===== src/rtl/pc_gen_pkg.sv =====
// pc_gen_pkg: shared types and width helpers for the fetch-address generator.
//
// Contents
//   pcSrc_t          2-bit encoding of where the current fetch PC came from
//   rasCountWidth()  bits needed to hold a RAS occupancy of 0..depth
//   rasPtrWidth()    bits needed to index a RAS of the given depth
package pc_gen_pkg;

    typedef enum logic [1:0] {
        PC_SRC_SEQ = 2'd0,
        PC_SRC_BR  = 2'd1,
        PC_SRC_RET = 2'd2,
        PC_SRC_EXC = 2'd3
    } pcSrc_t;

    function automatic int rasCountWidth(input int depth);
        return $clog2(depth + 1);
    endfunction

    function automatic int rasPtrWidth(input int depth);
        return (depth > 1) ? $clog2(depth) : 1;
    endfunction

endpackage


===== src/rtl/pc_generator_if.sv =====
// pc_generator_if: request/response bundle between the hazard/back end and the fetch-address generator.
//
// Parameters
//   WIDTH      address width in bits
//   RAS_DEPTH  return-address stack entries
// Signals (master drives i_*, slave drives o_*)
//   i_PcGen_stall        hold fetch PC
//   i_PcGen_exc_valid    exception redirect request, target in i_PcGen_exc_pc
//   i_PcGen_br_valid     resolved branch/jump redirect, target in i_PcGen_br_pc
//   i_PcGen_call         instruction at current PC is a call
//   i_PcGen_ret          instruction at current PC is a return
//   i_PcGen_flush_ras    clear the return-address stack
//   o_PcGen_pc           current fetch PC
//   o_PcGen_pc_plus      current fetch PC plus the sequential increment
//   o_PcGen_src          source of the current PC (pcSrc_t encoding)
//   o_PcGen_ras_count    valid RAS entries
//   o_PcGen_ras_empty    RAS holds no entries
//   o_PcGen_ras_full     RAS holds RAS_DEPTH entries
interface pc_generator_if
    import pc_gen_pkg::*;
#(
    parameter int WIDTH     = 32,
    parameter int RAS_DEPTH = 4
);
    localparam int CW = rasCountWidth(RAS_DEPTH);

    logic             i_PcGen_stall;
    logic             i_PcGen_exc_valid;
    logic [WIDTH-1:0] i_PcGen_exc_pc;
    logic             i_PcGen_br_valid;
    logic [WIDTH-1:0] i_PcGen_br_pc;
    logic             i_PcGen_call;
    logic             i_PcGen_ret;
    logic             i_PcGen_flush_ras;
    logic [WIDTH-1:0] o_PcGen_pc;
    logic [WIDTH-1:0] o_PcGen_pc_plus;
    logic [1:0]       o_PcGen_src;
    logic [CW-1:0]    o_PcGen_ras_count;
    logic             o_PcGen_ras_empty;
    logic             o_PcGen_ras_full;

    modport master (
        output i_PcGen_stall, i_PcGen_exc_valid, i_PcGen_exc_pc,
               i_PcGen_br_valid, i_PcGen_br_pc, i_PcGen_call,
               i_PcGen_ret, i_PcGen_flush_ras,
        input  o_PcGen_pc, o_PcGen_pc_plus, o_PcGen_src,
               o_PcGen_ras_count, o_PcGen_ras_empty, o_PcGen_ras_full
    );

    modport slave (
        input  i_PcGen_stall, i_PcGen_exc_valid, i_PcGen_exc_pc,
               i_PcGen_br_valid, i_PcGen_br_pc, i_PcGen_call,
               i_PcGen_ret, i_PcGen_flush_ras,
        output o_PcGen_pc, o_PcGen_pc_plus, o_PcGen_src,
               o_PcGen_ras_count, o_PcGen_ras_empty, o_PcGen_ras_full
    );

endinterface


===== src/rtl/pc_ras.sv =====
// pc_ras: circular return-address stack with push, pop, push+pop, flush and occupancy flags.
//
// Parameters
//   WIDTH  entry width in bits
//   DEPTH  number of entries (>= 2)
// Ports
//   clk, rst   clock and asynchronous active-high reset
//   push       write pushData as the new top
//   pop        remove the top entry (ignored when empty)
//   flush      empty the stack; wins over push/pop
//   pushData   value to push
//   topData    current top entry, read combinationally
//   count      valid entries
//   empty      count == 0
//   full       count == DEPTH
module pc_ras
    import pc_gen_pkg::*;
#(
    parameter  int WIDTH = 32,
    parameter  int DEPTH = 4,
    localparam int CW    = rasCountWidth(DEPTH),
    localparam int PW    = rasPtrWidth(DEPTH)
) (
    input  logic             clk,
    input  logic             rst,
    input  logic             push,
    input  logic             pop,
    input  logic             flush,
    input  logic [WIDTH-1:0] pushData,
    output logic [WIDTH-1:0] topData,
    output logic [CW-1:0]    count,
    output logic             empty,
    output logic             full
);

    // ptr addresses the next free slot; the top lives one slot below it.
    // When the stack is full that free slot is also the oldest entry, so a
    // push simply overwrites it.
    logic [WIDTH-1:0] mem [DEPTH];
    logic [PW-1:0]    ptr;
    logic [PW-1:0]    ptrInc;
    logic [PW-1:0]    ptrDec;
    logic [CW-1:0]    cnt;
    logic             popOk;

    assign ptrInc  = (ptr == PW'(DEPTH - 1)) ? '0 : ptr + PW'(1);
    assign ptrDec  = (ptr == '0) ? PW'(DEPTH - 1) : ptr - PW'(1);
    assign topData = mem[ptrDec];
    assign popOk   = pop && (cnt != '0);
    assign count   = cnt;
    assign empty   = (cnt == '0);
    assign full    = (cnt == CW'(DEPTH));

    always_ff @(posedge clk or posedge rst) begin
        if (rst) begin
            ptr <= '0;
            cnt <= '0;
            for (int i = 0; i < DEPTH; i++) mem[i] <= '0;
        end else if (flush) begin
            ptr <= '0;
            cnt <= '0;
        end else if (push && popOk) begin
            // Pop supplies the target; the pushed value reuses the freed top slot.
            mem[ptrDec] <= pushData;
        end else if (push) begin
            mem[ptr] <= pushData;
            ptr      <= ptrInc;
            cnt      <= full ? cnt : cnt + CW'(1);
        end else if (popOk) begin
            ptr <= ptrDec;
            cnt <= cnt - CW'(1);
        end
    end

endmodule


===== src/rtl/pc_generator.sv =====
// pc_generator: fetch PC register with prioritised next-PC selection and a return-address stack.
//
// Parameters
//   WIDTH      address width in bits
//   RESET_PC   fetch address after reset
//   INC        sequential increment in bytes
//   RAS_DEPTH  return-address stack entries (>= 2)
// Ports
//   clk   clock, rising edge
//   rst   asynchronous active-high reset
//   bus   pc_generator_if slave: redirect/stall/call/ret requests in,
//         fetch PC, PC+INC, PC source and RAS status out
module pc_generator
    import pc_gen_pkg::*;
#(
    parameter  int               WIDTH     = 32,
    parameter  logic [WIDTH-1:0] RESET_PC  = WIDTH'(32'h4),
    parameter  int               INC       = 4,
    parameter  int               RAS_DEPTH = 4,
    localparam int               CW        = rasCountWidth(RAS_DEPTH)
) (
    input logic           clk,
    input logic           rst,
    pc_generator_if.slave bus
);

    logic [WIDTH-1:0] pc;
    logic [WIDTH-1:0] pcPlus;
    logic [WIDTH-1:0] nextPc;
    logic [WIDTH-1:0] rasTop;
    pcSrc_t           src;
    pcSrc_t           nextSrc;
    logic [CW-1:0]    rasCount;
    logic             rasEmpty;
    logic             rasFull;
    logic             accept;
    logic             retHit;
    logic             rasPush;
    logic             rasFlush;

    assign pcPlus = pc + WIDTH'(INC);

    // A call/ret only takes effect when no redirect squashes the instruction
    // and the hazard unit is not holding fetch.
    assign accept   = !bus.i_PcGen_exc_valid && !bus.i_PcGen_br_valid && !bus.i_PcGen_stall;
    assign retHit   = accept && bus.i_PcGen_ret && !rasEmpty;
    assign rasPush  = accept && bus.i_PcGen_call;
    assign rasFlush = bus.i_PcGen_exc_valid || bus.i_PcGen_flush_ras;

    // retHit uses the pre-flush top, so a ret paired with flush still
    // predicts from the old stack contents.
    always_comb begin
        nextPc  = bus.i_PcGen_exc_valid ? bus.i_PcGen_exc_pc :
                  bus.i_PcGen_br_valid  ? bus.i_PcGen_br_pc  :
                  bus.i_PcGen_stall     ? pc                 :
                  retHit                ? rasTop             : pcPlus;
        nextSrc = bus.i_PcGen_exc_valid ? PC_SRC_EXC :
                  bus.i_PcGen_br_valid  ? PC_SRC_BR  :
                  bus.i_PcGen_stall     ? src        :
                  retHit                ? PC_SRC_RET : PC_SRC_SEQ;
    end

    always_ff @(posedge clk or posedge rst) begin
        if (rst) begin
            pc  <= RESET_PC;
            src <= PC_SRC_SEQ;
        end else begin
            pc  <= nextPc;
            src <= nextSrc;
        end
    end

    pc_ras #(
        .WIDTH (WIDTH),
        .DEPTH (RAS_DEPTH)
    ) uRas (
        .clk      (clk),
        .rst      (rst),
        .push     (rasPush),
        .pop      (retHit),
        .flush    (rasFlush),
        .pushData (pcPlus),
        .topData  (rasTop),
        .count    (rasCount),
        .empty    (rasEmpty),
        .full     (rasFull)
    );

    assign bus.o_PcGen_pc        = pc;
    assign bus.o_PcGen_pc_plus   = pcPlus;
    assign bus.o_PcGen_src       = src;
    assign bus.o_PcGen_ras_count = rasCount;
    assign bus.o_PcGen_ras_empty = rasEmpty;
    assign bus.o_PcGen_ras_full  = rasFull;

endmodule


===== src/flat_wrapper.sv =====
// flat-port wrapper written by rule: the top's interface ports become plain ports
module pc_generator_flat import pc_gen_pkg::*;
#(
    parameter  int               WIDTH     = 32,
    parameter  logic [WIDTH-1:0] RESET_PC  = WIDTH'(32'h4),
    parameter  int               INC       = 4,
    parameter  int               RAS_DEPTH = 4,
    localparam int               CW        = rasCountWidth(RAS_DEPTH)
)
  (clk, rst, bus_i_PcGen_stall, bus_i_PcGen_exc_valid, bus_i_PcGen_exc_pc, bus_i_PcGen_br_valid, bus_i_PcGen_br_pc, bus_i_PcGen_call, bus_i_PcGen_ret, bus_i_PcGen_flush_ras, bus_o_PcGen_pc, bus_o_PcGen_pc_plus, bus_o_PcGen_src, bus_o_PcGen_ras_count, bus_o_PcGen_ras_empty, bus_o_PcGen_ras_full);
  pc_generator_if #(.WIDTH(WIDTH), .RAS_DEPTH(RAS_DEPTH)) bus_i ();
  input logic clk;
  input logic rst;
  input wire logic [$bits(bus_i.i_PcGen_stall)-1:0] bus_i_PcGen_stall;
  input wire logic [$bits(bus_i.i_PcGen_exc_valid)-1:0] bus_i_PcGen_exc_valid;
  input wire logic [$bits(bus_i.i_PcGen_exc_pc)-1:0] bus_i_PcGen_exc_pc;
  input wire logic [$bits(bus_i.i_PcGen_br_valid)-1:0] bus_i_PcGen_br_valid;
  input wire logic [$bits(bus_i.i_PcGen_br_pc)-1:0] bus_i_PcGen_br_pc;
  input wire logic [$bits(bus_i.i_PcGen_call)-1:0] bus_i_PcGen_call;
  input wire logic [$bits(bus_i.i_PcGen_ret)-1:0] bus_i_PcGen_ret;
  input wire logic [$bits(bus_i.i_PcGen_flush_ras)-1:0] bus_i_PcGen_flush_ras;
  output wire logic [$bits(bus_i.o_PcGen_pc)-1:0] bus_o_PcGen_pc;
  output wire logic [$bits(bus_i.o_PcGen_pc_plus)-1:0] bus_o_PcGen_pc_plus;
  output wire logic [$bits(bus_i.o_PcGen_src)-1:0] bus_o_PcGen_src;
  output wire logic [$bits(bus_i.o_PcGen_ras_count)-1:0] bus_o_PcGen_ras_count;
  output wire logic [$bits(bus_i.o_PcGen_ras_empty)-1:0] bus_o_PcGen_ras_empty;
  output wire logic [$bits(bus_i.o_PcGen_ras_full)-1:0] bus_o_PcGen_ras_full;
  assign bus_i.i_PcGen_stall = bus_i_PcGen_stall;
  assign bus_i.i_PcGen_exc_valid = bus_i_PcGen_exc_valid;
  assign bus_i.i_PcGen_exc_pc = bus_i_PcGen_exc_pc;
  assign bus_i.i_PcGen_br_valid = bus_i_PcGen_br_valid;
  assign bus_i.i_PcGen_br_pc = bus_i_PcGen_br_pc;
  assign bus_i.i_PcGen_call = bus_i_PcGen_call;
  assign bus_i.i_PcGen_ret = bus_i_PcGen_ret;
  assign bus_i.i_PcGen_flush_ras = bus_i_PcGen_flush_ras;
  assign bus_o_PcGen_pc = bus_i.o_PcGen_pc;
  assign bus_o_PcGen_pc_plus = bus_i.o_PcGen_pc_plus;
  assign bus_o_PcGen_src = bus_i.o_PcGen_src;
  assign bus_o_PcGen_ras_count = bus_i.o_PcGen_ras_count;
  assign bus_o_PcGen_ras_empty = bus_i.o_PcGen_ras_empty;
  assign bus_o_PcGen_ras_full = bus_i.o_PcGen_ras_full;
  pc_generator #(.WIDTH(WIDTH), .RESET_PC(RESET_PC), .INC(INC), .RAS_DEPTH(RAS_DEPTH)) u_core (.clk(clk), .rst(rst), .bus(bus_i));
endmodule

===== config.mk =====
export PLATFORM = asap7
export DESIGN_NAME = pc_generator_flat
export DESIGN_NICKNAME = d
export VERILOG_FILES = /design/src/rtl/pc_gen_pkg.sv /design/src/rtl/pc_generator_if.sv /design/src/rtl/pc_ras.sv /design/src/rtl/pc_generator.sv /design/src/flat_wrapper.sv
export SDC_FILE = /design/constraint.sdc
export NUM_CORES = 1
export LEC_CHECK = 0
export BUFFER_PORTS_ARGS = -buffer_cell BUFx2_ASAP7_75t_R
export CAP_MARGIN = 20
export CORE_MARGIN = 1.5
export CORE_UTILIZATION = 45
export CORNER = TC
export DETAILED_ROUTE_END_ITERATION = 8
export PLACE_DENSITY = 0.66
export SETUP_SLACK_MARGIN = 50.0
export SYNTH_ARGS = -nofsm -noshare
export SYNTH_HDL_FRONTEND = slang
export SYNTH_SLANG_ARGS = --single-unit

===== constraint.sdc =====
# times in ps, capacitances in fF
create_clock -name clk -period 1832 [get_ports clk]
set_input_delay 183.2 -clock clk [delete_from_list [all_inputs] [get_ports clk]]
set_output_delay 183.2 -clock clk [all_outputs]
set_load 0.5 [all_outputs]

# Word level (Yosys, flattened, before mapping)
# Index checks and enable logic that the tools add are counted.
[word_totals] wordCells=77 input_bits=72 out_inout_bits=71 reg_bits=167
[classes] n_lt_le_gt_ge=4 reduce_logical=22 eq_ne=5 n_bitwise=3 add_sub_neg=5 muxes=30
[op_table] cell="$bwmux W128" count=2
[op_table] cell="$mux W128" count=2
[op_table] cell="$mux W32" count=8
[op_table] cell="$demux W32 S2" count=2
[op_table] cell="$bmux W32 S2" count=1
[op_table] cell="$add A32 B3 Y32 const B" count=1
[op_table] cell="$mux W2" count=10
[op_table] cell="$mux W3" count=5
[op_table] cell="$logic_and A1 B1 Y1" count=9
[op_table] cell="$ge A3 B3 Y1 const B" count=2
[op_table] cell="$lt A3 B1 Y1 const B" count=2
[op_table] cell="$not A2 Y3" count=2
[op_table] cell="$reduce_bool A3 Y1" count=2
[op_table] cell="$logic_not A1 Y1" count=4
[op_table] cell="$reduce_and A2 Y1" count=2
[op_table] cell="$add A3 B1 Y3 const B" count=1
[op_table] cell="$eq A3 B3 Y1 const B" count=1
[op_table] cell="$logic_not A3 Y1" count=1
[op_table] cell="$ne A3 B1 Y1 const B" count=1
[op_table] cell="$ne A3 B2 Y1 const B" count=1
[op_table] cell="$reduce_and A3 Y1" count=1
[op_table] cell="$sub A3 B1 Y3 const B" count=1
[op_table] cell="$add A2 B1 Y2 const B" count=1
[op_table] cell="$eq A2 B2 Y1 const B" count=1
[op_table] cell="other kinds (6)" count=6

# Logic depth before layout (Yosys ltp)
# Gate-level depths: netlist of run 1.
[logic_depth] depth_word=10 depth_mapped=9

# Hierarchy
# Synthesis of run 1 repeated with hierarchy kept, for this count alone.
[hier_totals] cells_unflattened=1222 area_unflattened_um2=164.346
[modules_own_cells] module="pc_ras" area_each_um2=120.110 cells_each=865 instances=1
[modules_own_cells] module="pc_generator" area_each_um2=44.236 cells_each=357 instances=1

# Worst setup path after synthesis of run 1
# No wires, ideal clock.
[synth_path] path_type="register to output" from="reg u_core.pc[10], in the netlist u_core.bus.o_PcGen_pc[10]" to="out bus_o_PcGen_pc_plus[30]" slack_ps=1362.9 stages_incl_launch_ff=7 arrival_ps=285.9 path_buffers=1 cell_sequence="DFFASRHQNx1 OR5x1 BUFx2 OR4x1 OR3x1 XNOR2x1 INVx3"
[synth_between] elab_chain_cells=1
[synth_rtl] item="start: declaration" line="pc_generator.sv:27" rtl="logic [WIDTH-1:0] pc;"
[synth_rtl] item="start signal: assignment" line="pc_generator.sv:68" rtl="pc <= nextPc;"
[synth_rtl] item="$add A32 B3 Y32" line="pc_generator.sv:41" rtl="assign pcPlus = pc + WIDTH'(INC);"
[synth_rtl] item="end: declaration" line="flat_wrapper.sv:23" rtl="output wire logic [$bits(bus_i.o_PcGen_pc_plus)-1:0] bus_o_PcGen_pc_plus;"
# Every way passes these cells.

# Worst setup path in the final report of run 1
[layout_path] from="reg u_core.pc[2], in the netlist u_core.bus.o_PcGen_pc[2]" to="out bus_o_PcGen_pc_plus[24]"
# Same word-level chain as after synthesis.

==> impl_metrics.py, run 1 <==
metrics = {
    "outcome": {
        "run_status": "complete, no violations",
    },
    "place": {
        "numPortBuffers": 142,
        "numPlacedInstances": 1469,
        "detailed_place_hpwl_mm": 2.861,
        "dp_slack_ps": 1192,
        "gp_congestion": 0.5847,
    },
    "clocking": {
        "postCtsResizedCells": 0,
        "clockRootBuffer": "BUFx4_ASAP7_75t_R",
        "clock_sink_count": 167,
        "cts_buffer_depth": 2,
        "cts_tree": "built",
        "htree_num_levels": 4,
        "worstSkewPairLatency_ps": 88,
        "cts.repair_timing.setup_buffer_count": 0,
        "cts.reportedPaths.clkPinSlew_ps": 18,
        "tritoncts.num_buffers": 17,
        "cts_hold_buf": 0,
    },
    "sta": {
        "timing.slew.headroom_pct": 17.54,
        "finalWorstSetupSlack_ps": 1162,
        "min_period_ps": 670.5,
        "setup_tns_ps": 0,
        "worstMarginPinSlew_ps": 263.9,
        "rsz0062_at_grt": "false",
        "post-route-period-util_pct": 36.60,
        "timing.final.max_slew_violations": 0,
        "fmaxAchievable_mhz": 1491,
        "timing.final.setup_violations": 0,
        "finalHoldViolations": 0,
        "clock-skew-final_ps": 6.820,
    },
    "finish": {
        "finalNonFillerCells": 1501,
        "final_net_count": 1426,
        "final_layout_size_suffix_gt1_share_pct": 34.16,
        "layout-area-overhead-vs-synth_pct": 14.19,
        "diodes": 0,
    },
    "worst_setup_path": {
        "worstPathArrival_ps": 487,
        "worst_ep_required_time_ps": 1649,
        "ff2ff_path_depth": 8,
        "worstPathMaxFanout": 14,
        "cp-end-kind": "primary output",
        "worst_setup_path_start_kind": "flip-flop",
        "type_of_the_worst_setup_path": "reg -> out",
    },
    "synthesis": {
        "synth_seq_area_share_pct": 41.34,
        "synthCells": 1103,
        "post-synth-top-area-cell": "DFFASRHQNx1_ASAP7_75t_R",
        "post_synth_most_frequent_cells": "DFFASRHQNx1_ASAP7_75t_R (167), INVx1_ASAP7_75t_R (120), AO21x1_ASAP7_75t_R (97)",
        "async_flop_share_pct": 100.0,
        "syn_avg_cell_area_um2": 0.1388,
        "yosys.cell_types.count": 40,
        "yosysMostFrequentCell": "DFFASRHQNx1_ASAP7_75t_R",
        "synth_top_area_share_pct": 41.34,
        "synth_area_um2": 153.1,
        "yosys-top-cells-area": "DFFASRHQNx1_ASAP7_75t_R (41%), AO21x1_ASAP7_75t_R (5.5%), OA211x2_ASAP7_75t_R (5.5%)",
        "number_of_warnings_issued_by_yosys": 1,
        "synth-main-ff-cell": "DFFASRHQNx1_ASAP7_75t_R",
        "ys_seq_elements": 167,
    },
    "detailed_routing": {
        "detailedRoute.firstPassIterationCount": 4,
        "post_drt_via_cell_ratio": 7.961,
        "m2_routed_wirelength_after_detailed_routing_mm": 1.608,
        "route.m4.wl_um": 613,
        "m3WireLength_mm": 1.817,
        "detail_route.drc_violations": 0,
        "wl_per_cell_um": 2.753,
        "detailroute.via_count": 11950,
        "postRouteAntennaNets": 0,
        "drt-total-wl_mm": 4.132,
        "starting_drt_drc_count": 324,
    },
    "grt": {
        "track_usage_pct": 10.61,
        "grt_start_max_net_pins": 83,
        "grt_remaining_overflow": 0,
        "m4_usage_pct": 3.884,
        "grt_pass1_wl_mm": 6.075,
        "grt_most_used_layer": "M2",
        "grtUsagem2_pct": 27.03,
        "m3_usage_pct": 19.14,
        "first_global_vias": 10237,
    },
    "pwr": {
        "share_seq_of_total_power_pct": 39.8,
        "p_sw_uw": 80.35,
        "peakVddDrop_mv": 0.5950,
        "clock_power_share_pct": 38.9,
        "p_sw_share_pct": 30.95,
        "power-per-cell-area_mw_per_mm2": 1485,
        "comb_power_share_pct": 21.2,
        "cellInternalPower_uw": 179.2,
        "leakagePower_uw": 0.1350,
        "power_uw": 259.7,
    },
    "floorplan": {
        "floorplan.die_area_um2": 460.0,
        "core_area_um2": 333.1,
        "floorplan.initialDensity_pct": 45.97,
        "die-width_um": 21.45,
        "num_io_pins": 143,
        "rows": 67,
        "vertical_die_dimension_um": 21.45,
    },
    "min_path": {
        "worst_hold_path_stage_count": 1,
        "worst_hold_path_type": "reg -> reg",
    },
    "job": {
        "drv.max_cap_violation_count": 0,
    },
}
==> layout make-up <==
type | instances | area [µm²]
fill | 1789 | 158.3
multi-input combinational | 710 | 76.56
sequential | 167 | 63.31
timing repair buffer | 159 | 11.96
tie | 167 | 7.305
inverter | 132 | 6.036
clock buffer | 26 | 5.016
tap | 134 | 3.907
clock inverter | 6 | 0.7727
==> logic make-up after synthesis <==
group                     Yosys count  share of synthesized area [%]
AOI/OAI and AO/OA                 396                          29.78
xor gates and xnor gates           28                          2.961
buffers and inverters             225                          8.636
DFF                               167                          41.34
other                               1                        0.02856
and+or+nand+nor                   286                          17.25
==> layer usage <==
metal	up-vias	share of wire [%]
M1	4157	-
M2	6734	39
M3	967	44
M4	92	15
M5	0	2.3
M6	0	0
M7	-	0
==> worst paths after layout <==
| check | startpoint | to | slack [ps] |
|---|---|---|---|
| setup / recovery | u_core.bus.o_PcGen_pc[2]$_DFFE_PP1P_ | bus_o_PcGen_pc_plus[24] | 1162 |
| setup reg to reg | u_core.uRas.ptr[0]$_DFFE_PP0P_ | u_core.uRas.mem[71]$_DFFE_PP0P_ | 1266 |
| min in group asynchronous | rst | u_core.bus.o_PcGen_pc[26]$_DFFE_PP0P_ | 122 |
| hold / removal | u_core.uRas.mem[81]$_DFFE_PP0P_ | u_core.uRas.mem[81]$_DFFE_PP0P_ | 58 |
| max in group asynchronous | rst | u_core.uRas.mem[95]$_DFFE_PP0P_ | 1538 |
| hold reg to reg | u_core.uRas.mem[81]$_DFFE_PP0P_ | u_core.uRas.mem[81]$_DFFE_PP0P_ | 58 |
==> per-stage QoR <==
step                area [µm²]  hold slack [ps]  util [%]
CTS                      174.9            58.17     52.49
finish                   174.9            57.94     52.49
detailed placement       169.1            58.59     50.75
global route             174.9            59.09     52.49
global placement         169.1            57.42     50.75
floorplan                160.4            55.12         -
==> critical path: stages (launching register included) <==
cell	delay, ps
DFFASRHQNx1_ASAP7_75t_R	96
OR5x2_ASAP7_75t_R	92
NOR3x1_ASAP7_75t_R	65
AND4x1_ASAP7_75t_R	51
XNOR2x2_ASAP7_75t_R	46
INVx1_ASAP7_75t_R	20
BUFx2_ASAP7_75t_R	22
==> power by group through the flow <==
stage,Sequential (µW),Combinational [µW],Clock [µW]
after floorplan,105,40.7,0
after global placement,105,54.8,0
after detailed placement,106,54.9,0
after CTS,103,55.2,101
after global routing,104,58.3,104
final,103,55.1,101
==> flip-flops by register name, summed over array words and instances (netlist names) <==
name / count
u_core.bus.o_PcGen_pc: 32
u_core.uRas.mem: 128
u_core.bus.o_PcGen_src: 2
u_core.uRas.ptr: 2
u_core.uRas.count: 3
==> placed cells by master, fill, tap and decap left out, drive strengths merged <==
cell type	instances
OA21	78
DFFASRHQN	167
AOI211	4
AOI21	49
OR4	16
NAND2	89
AO32	5
AO211	5
XNOR2	28
NAND3	1
OA222	5
AO31	2
OA22	22
AO21	98
OR3	48
OR2	15
NOR3	6
AND5	4
AO221	5
BUF	185
AND3	40
AO22	2
OAI21	34
AND4	6
NOR2	27
CKINVDC	1
OA31	11
OAI22	4
TIEHI	167
OA211	72
OR5	10
AND2	24
INV	137
Note: power is estimated with default switching activity, not from simulation.
==> inputs of run 2 (changes only) <==
clock period = 663 ps   (was 1832 ps; I/O delays follow)
==> impl_metrics.py, run 2 (synthesis gave the netlist of run 1 again) <==
metrics = {
    "outcome": {
        "run_status": "finished with violations",
        "violations": "slew limit",
    },
    "pwr": {
        "peakVddDrop_mv": 1.764,
        "power_uw": 692.3,
        "leakagePower_uw": 0.1355,
        "power-per-cell-area_mw_per_mm2": 3953,
    },
    "clocking": {
        "htree_num_levels": 4,
        "clockRootBuffer": "BUFx4_ASAP7_75t_R",
        "cts_hold_buf": 2,
        "cts.repair_timing.setup_buffer_count": 0,
        "worstSkewPairLatency_ps": 87,
        "tritoncts.num_buffers": 17,
        "cts_buffer_depth": 2,
        "postCtsResizedCells": 0,
        "cts_tree": "built",
        "clock_sink_count": 167,
        "cts.reportedPaths.clkPinSlew_ps": 18,
    },
    "sta": {
        "post-route-period-util_pct": 82.01,
        "finalWorstSetupSlack_ps": 119.3,
        "fmaxAchievable_mhz": 1839,
        "setup_tns_ps": 0,
        "timing.slew.headroom_pct": -12.41,
        "min_period_ps": 543.7,
        "timing.final.setup_violations": 0,
        "worstMarginPinSlew_ps": 359.7,
        "finalHoldViolations": 0,
        "clock-skew-final_ps": 6.233,
        "timing.final.max_slew_violations": 72,
        "rsz0062_at_grt": "false",
    },
    "detailed_routing": {
        "postRouteAntennaNets": 0,
        "drt-total-wl_mm": 4.082,
        "detailedRoute.firstPassIterationCount": 5,
        "post_drt_via_cell_ratio": 7.904,
        "starting_drt_drc_count": 366,
        "detail_route.drc_violations": 0,
        "wl_per_cell_um": 2.698,
        "detailroute.via_count": 11959,
    },
    "grt": {
        "grt_start_max_net_pins": 123,
        "first_global_vias": 10077,
        "track_usage_pct": 10.53,
        "grt_remaining_overflow": 0,
        "grt_pass1_wl_mm": 6.061,
    },
    "floorplan": {
        "num_io_pins": 143,
        "vertical_die_dimension_um": 21.45,
        "die-width_um": 21.45,
        "floorplan.die_area_um2": 460.0,
        "rows": 67,
        "core_area_um2": 333.1,
        "floorplan.initialDensity_pct": 45.97,
    },
    "worst_setup_path": {
        "worstPathArrival_ps": 477,
        "cp_num_buf_inv": 2,
        "type_of_the_worst_setup_path": "reg -> out",
        "worst_setup_path_start_kind": "flip-flop",
        "worst_ep_required_time_ps": 597,
        "cp-end-kind": "primary output",
        "crit_path_leading_delay_family": "simple AND/OR/NAND/NOR gates",
        "worstPathMaxFanout": 14,
        "critical_path.cell_chain": "OR5x2 -> NOR3x1 -> AND4x1 -> XNOR2x2 -> INVx1 -> BUFx2",
        "cp_max_stage_cell": "DFFASRHQNx1_ASAP7_75t_R",
        "max_stage_delay_ps": 94,
    },
    "place": {
        "placed_area_um2": 169.6,
        "dp_slack_ps": 179.6,
        "detailed_place_hpwl_mm": 2.829,
        "gp_congestion": 0.5915,
        "numPortBuffers": 142,
    },
    "finish": {
        "max_flop_register": "u_core.uRas.mem",
        "final_layout_size_suffix_gt1_share_pct": 34.74,
        "diodes": 0,
        "final_core_util_pct": 52.58,
        "final_net_count": 1439,
        "most_used_cells_in_the_layout_excluding_fill_and_tap_cells": "DFFASRHQNx1_ASAP7_75t_R (167), TIEHIx1_ASAP7_75t_R (167), BUFx2_ASAP7_75t_R (153)",
        "filler_cell_count": 1789,
        "finalInstanceArea_um2": 175.1,
        "layout-area-overhead-vs-synth_pct": 14.37,
        "largest_register_ff_count": 128,
    },
    "min_path": {
        "worst_hold_path_type": "in -> reg",
    },
    "job": {
        "drv.max_cap_violation_count": 0,
    },
}
## run 2: cell count changes in the layout (fill, tap and decap cells not counted), sizes merged
cell | previous run | this run
BUF | 185 | 197
CKINVDC | 1 | 0
INV | 137 | 138
## run 2: power breakdown
| part | internal (µW) | total (µW) | switching (µW) | leakage [µW] |
|---|---|---|---|---|
| combinational | 70.4 | 152 | 82.0 | 0.0977 |
| sequential | 267 | 286 | 19.6 | 0.0307 |
| clock | 141 | 254 | 113 | 0.00708 |
| total | 478 | 692 | 214 | 0.135 |
## run 2: path summary, 6_finish.rpt
path                                                      start                                     to  slack, ps  cells past startpoint
max reg2reg                    u_core.uRas.count[0]$_DFFE_PP0P_        u_core.uRas.mem[43]$_DFFE_PP0P_        181                      7
max                        u_core.bus.o_PcGen_pc[2]$_DFFE_PP1P_                bus_o_PcGen_pc_plus[24]        119                      6
min in group asynchronous                                   rst  u_core.bus.o_PcGen_pc[20]$_DFFE_PP0P_         13                      3
min                                      bus_i_PcGen_exc_pc[29]  u_core.bus.o_PcGen_pc[29]$_DFFE_PP0P_          6                      2
min reg2reg                     u_core.uRas.mem[81]$_DFFE_PP0P_        u_core.uRas.mem[81]$_DFFE_PP0P_         57                      1
max in group asynchronous                                   rst        u_core.uRas.mem[65]$_DFFE_PP0P_        458                      4
## run 2: layout make-up
cell class / count / area, µm² / area share, %
clock buffer: 25 / 4.520 / 2.581
clock inverter: 6 / 0.4666 / 0.2664
inverter: 132 / 6.036 / 3.447
multi-input combinational: 710 / 76.56 / 43.71
sequential: 167 / 63.31 / 36.15
tap: 134 / 3.907 / 2.231
tie: 167 / 7.305 / 4.171
timing repair buffer: 172 / 13.03 / 7.443
## run 2: layer usage
layer | vias to the layer above | wire length, µm | track usage (%)
M5 | 0 | 99 | 2.099
M6 | 0 | 0 | 0
M1 | 4182 | - | -
M2 | 6708 | 1606 | 27.30
M4 | 99 | 587 | 3.741
M3 | 970 | 1789 | 18.74
M7 | - | 0 | 0
## run 2: through the flow
step | hold WS [ps] | std cells
floorplan | 55.12 | 1269
global placement | 57.00 | 1474
detailed placement | 58.17 | 1474
CTS | 0.2159 | 1507
global route | 0.1059 | 1513
finish | 6.223 | 1513
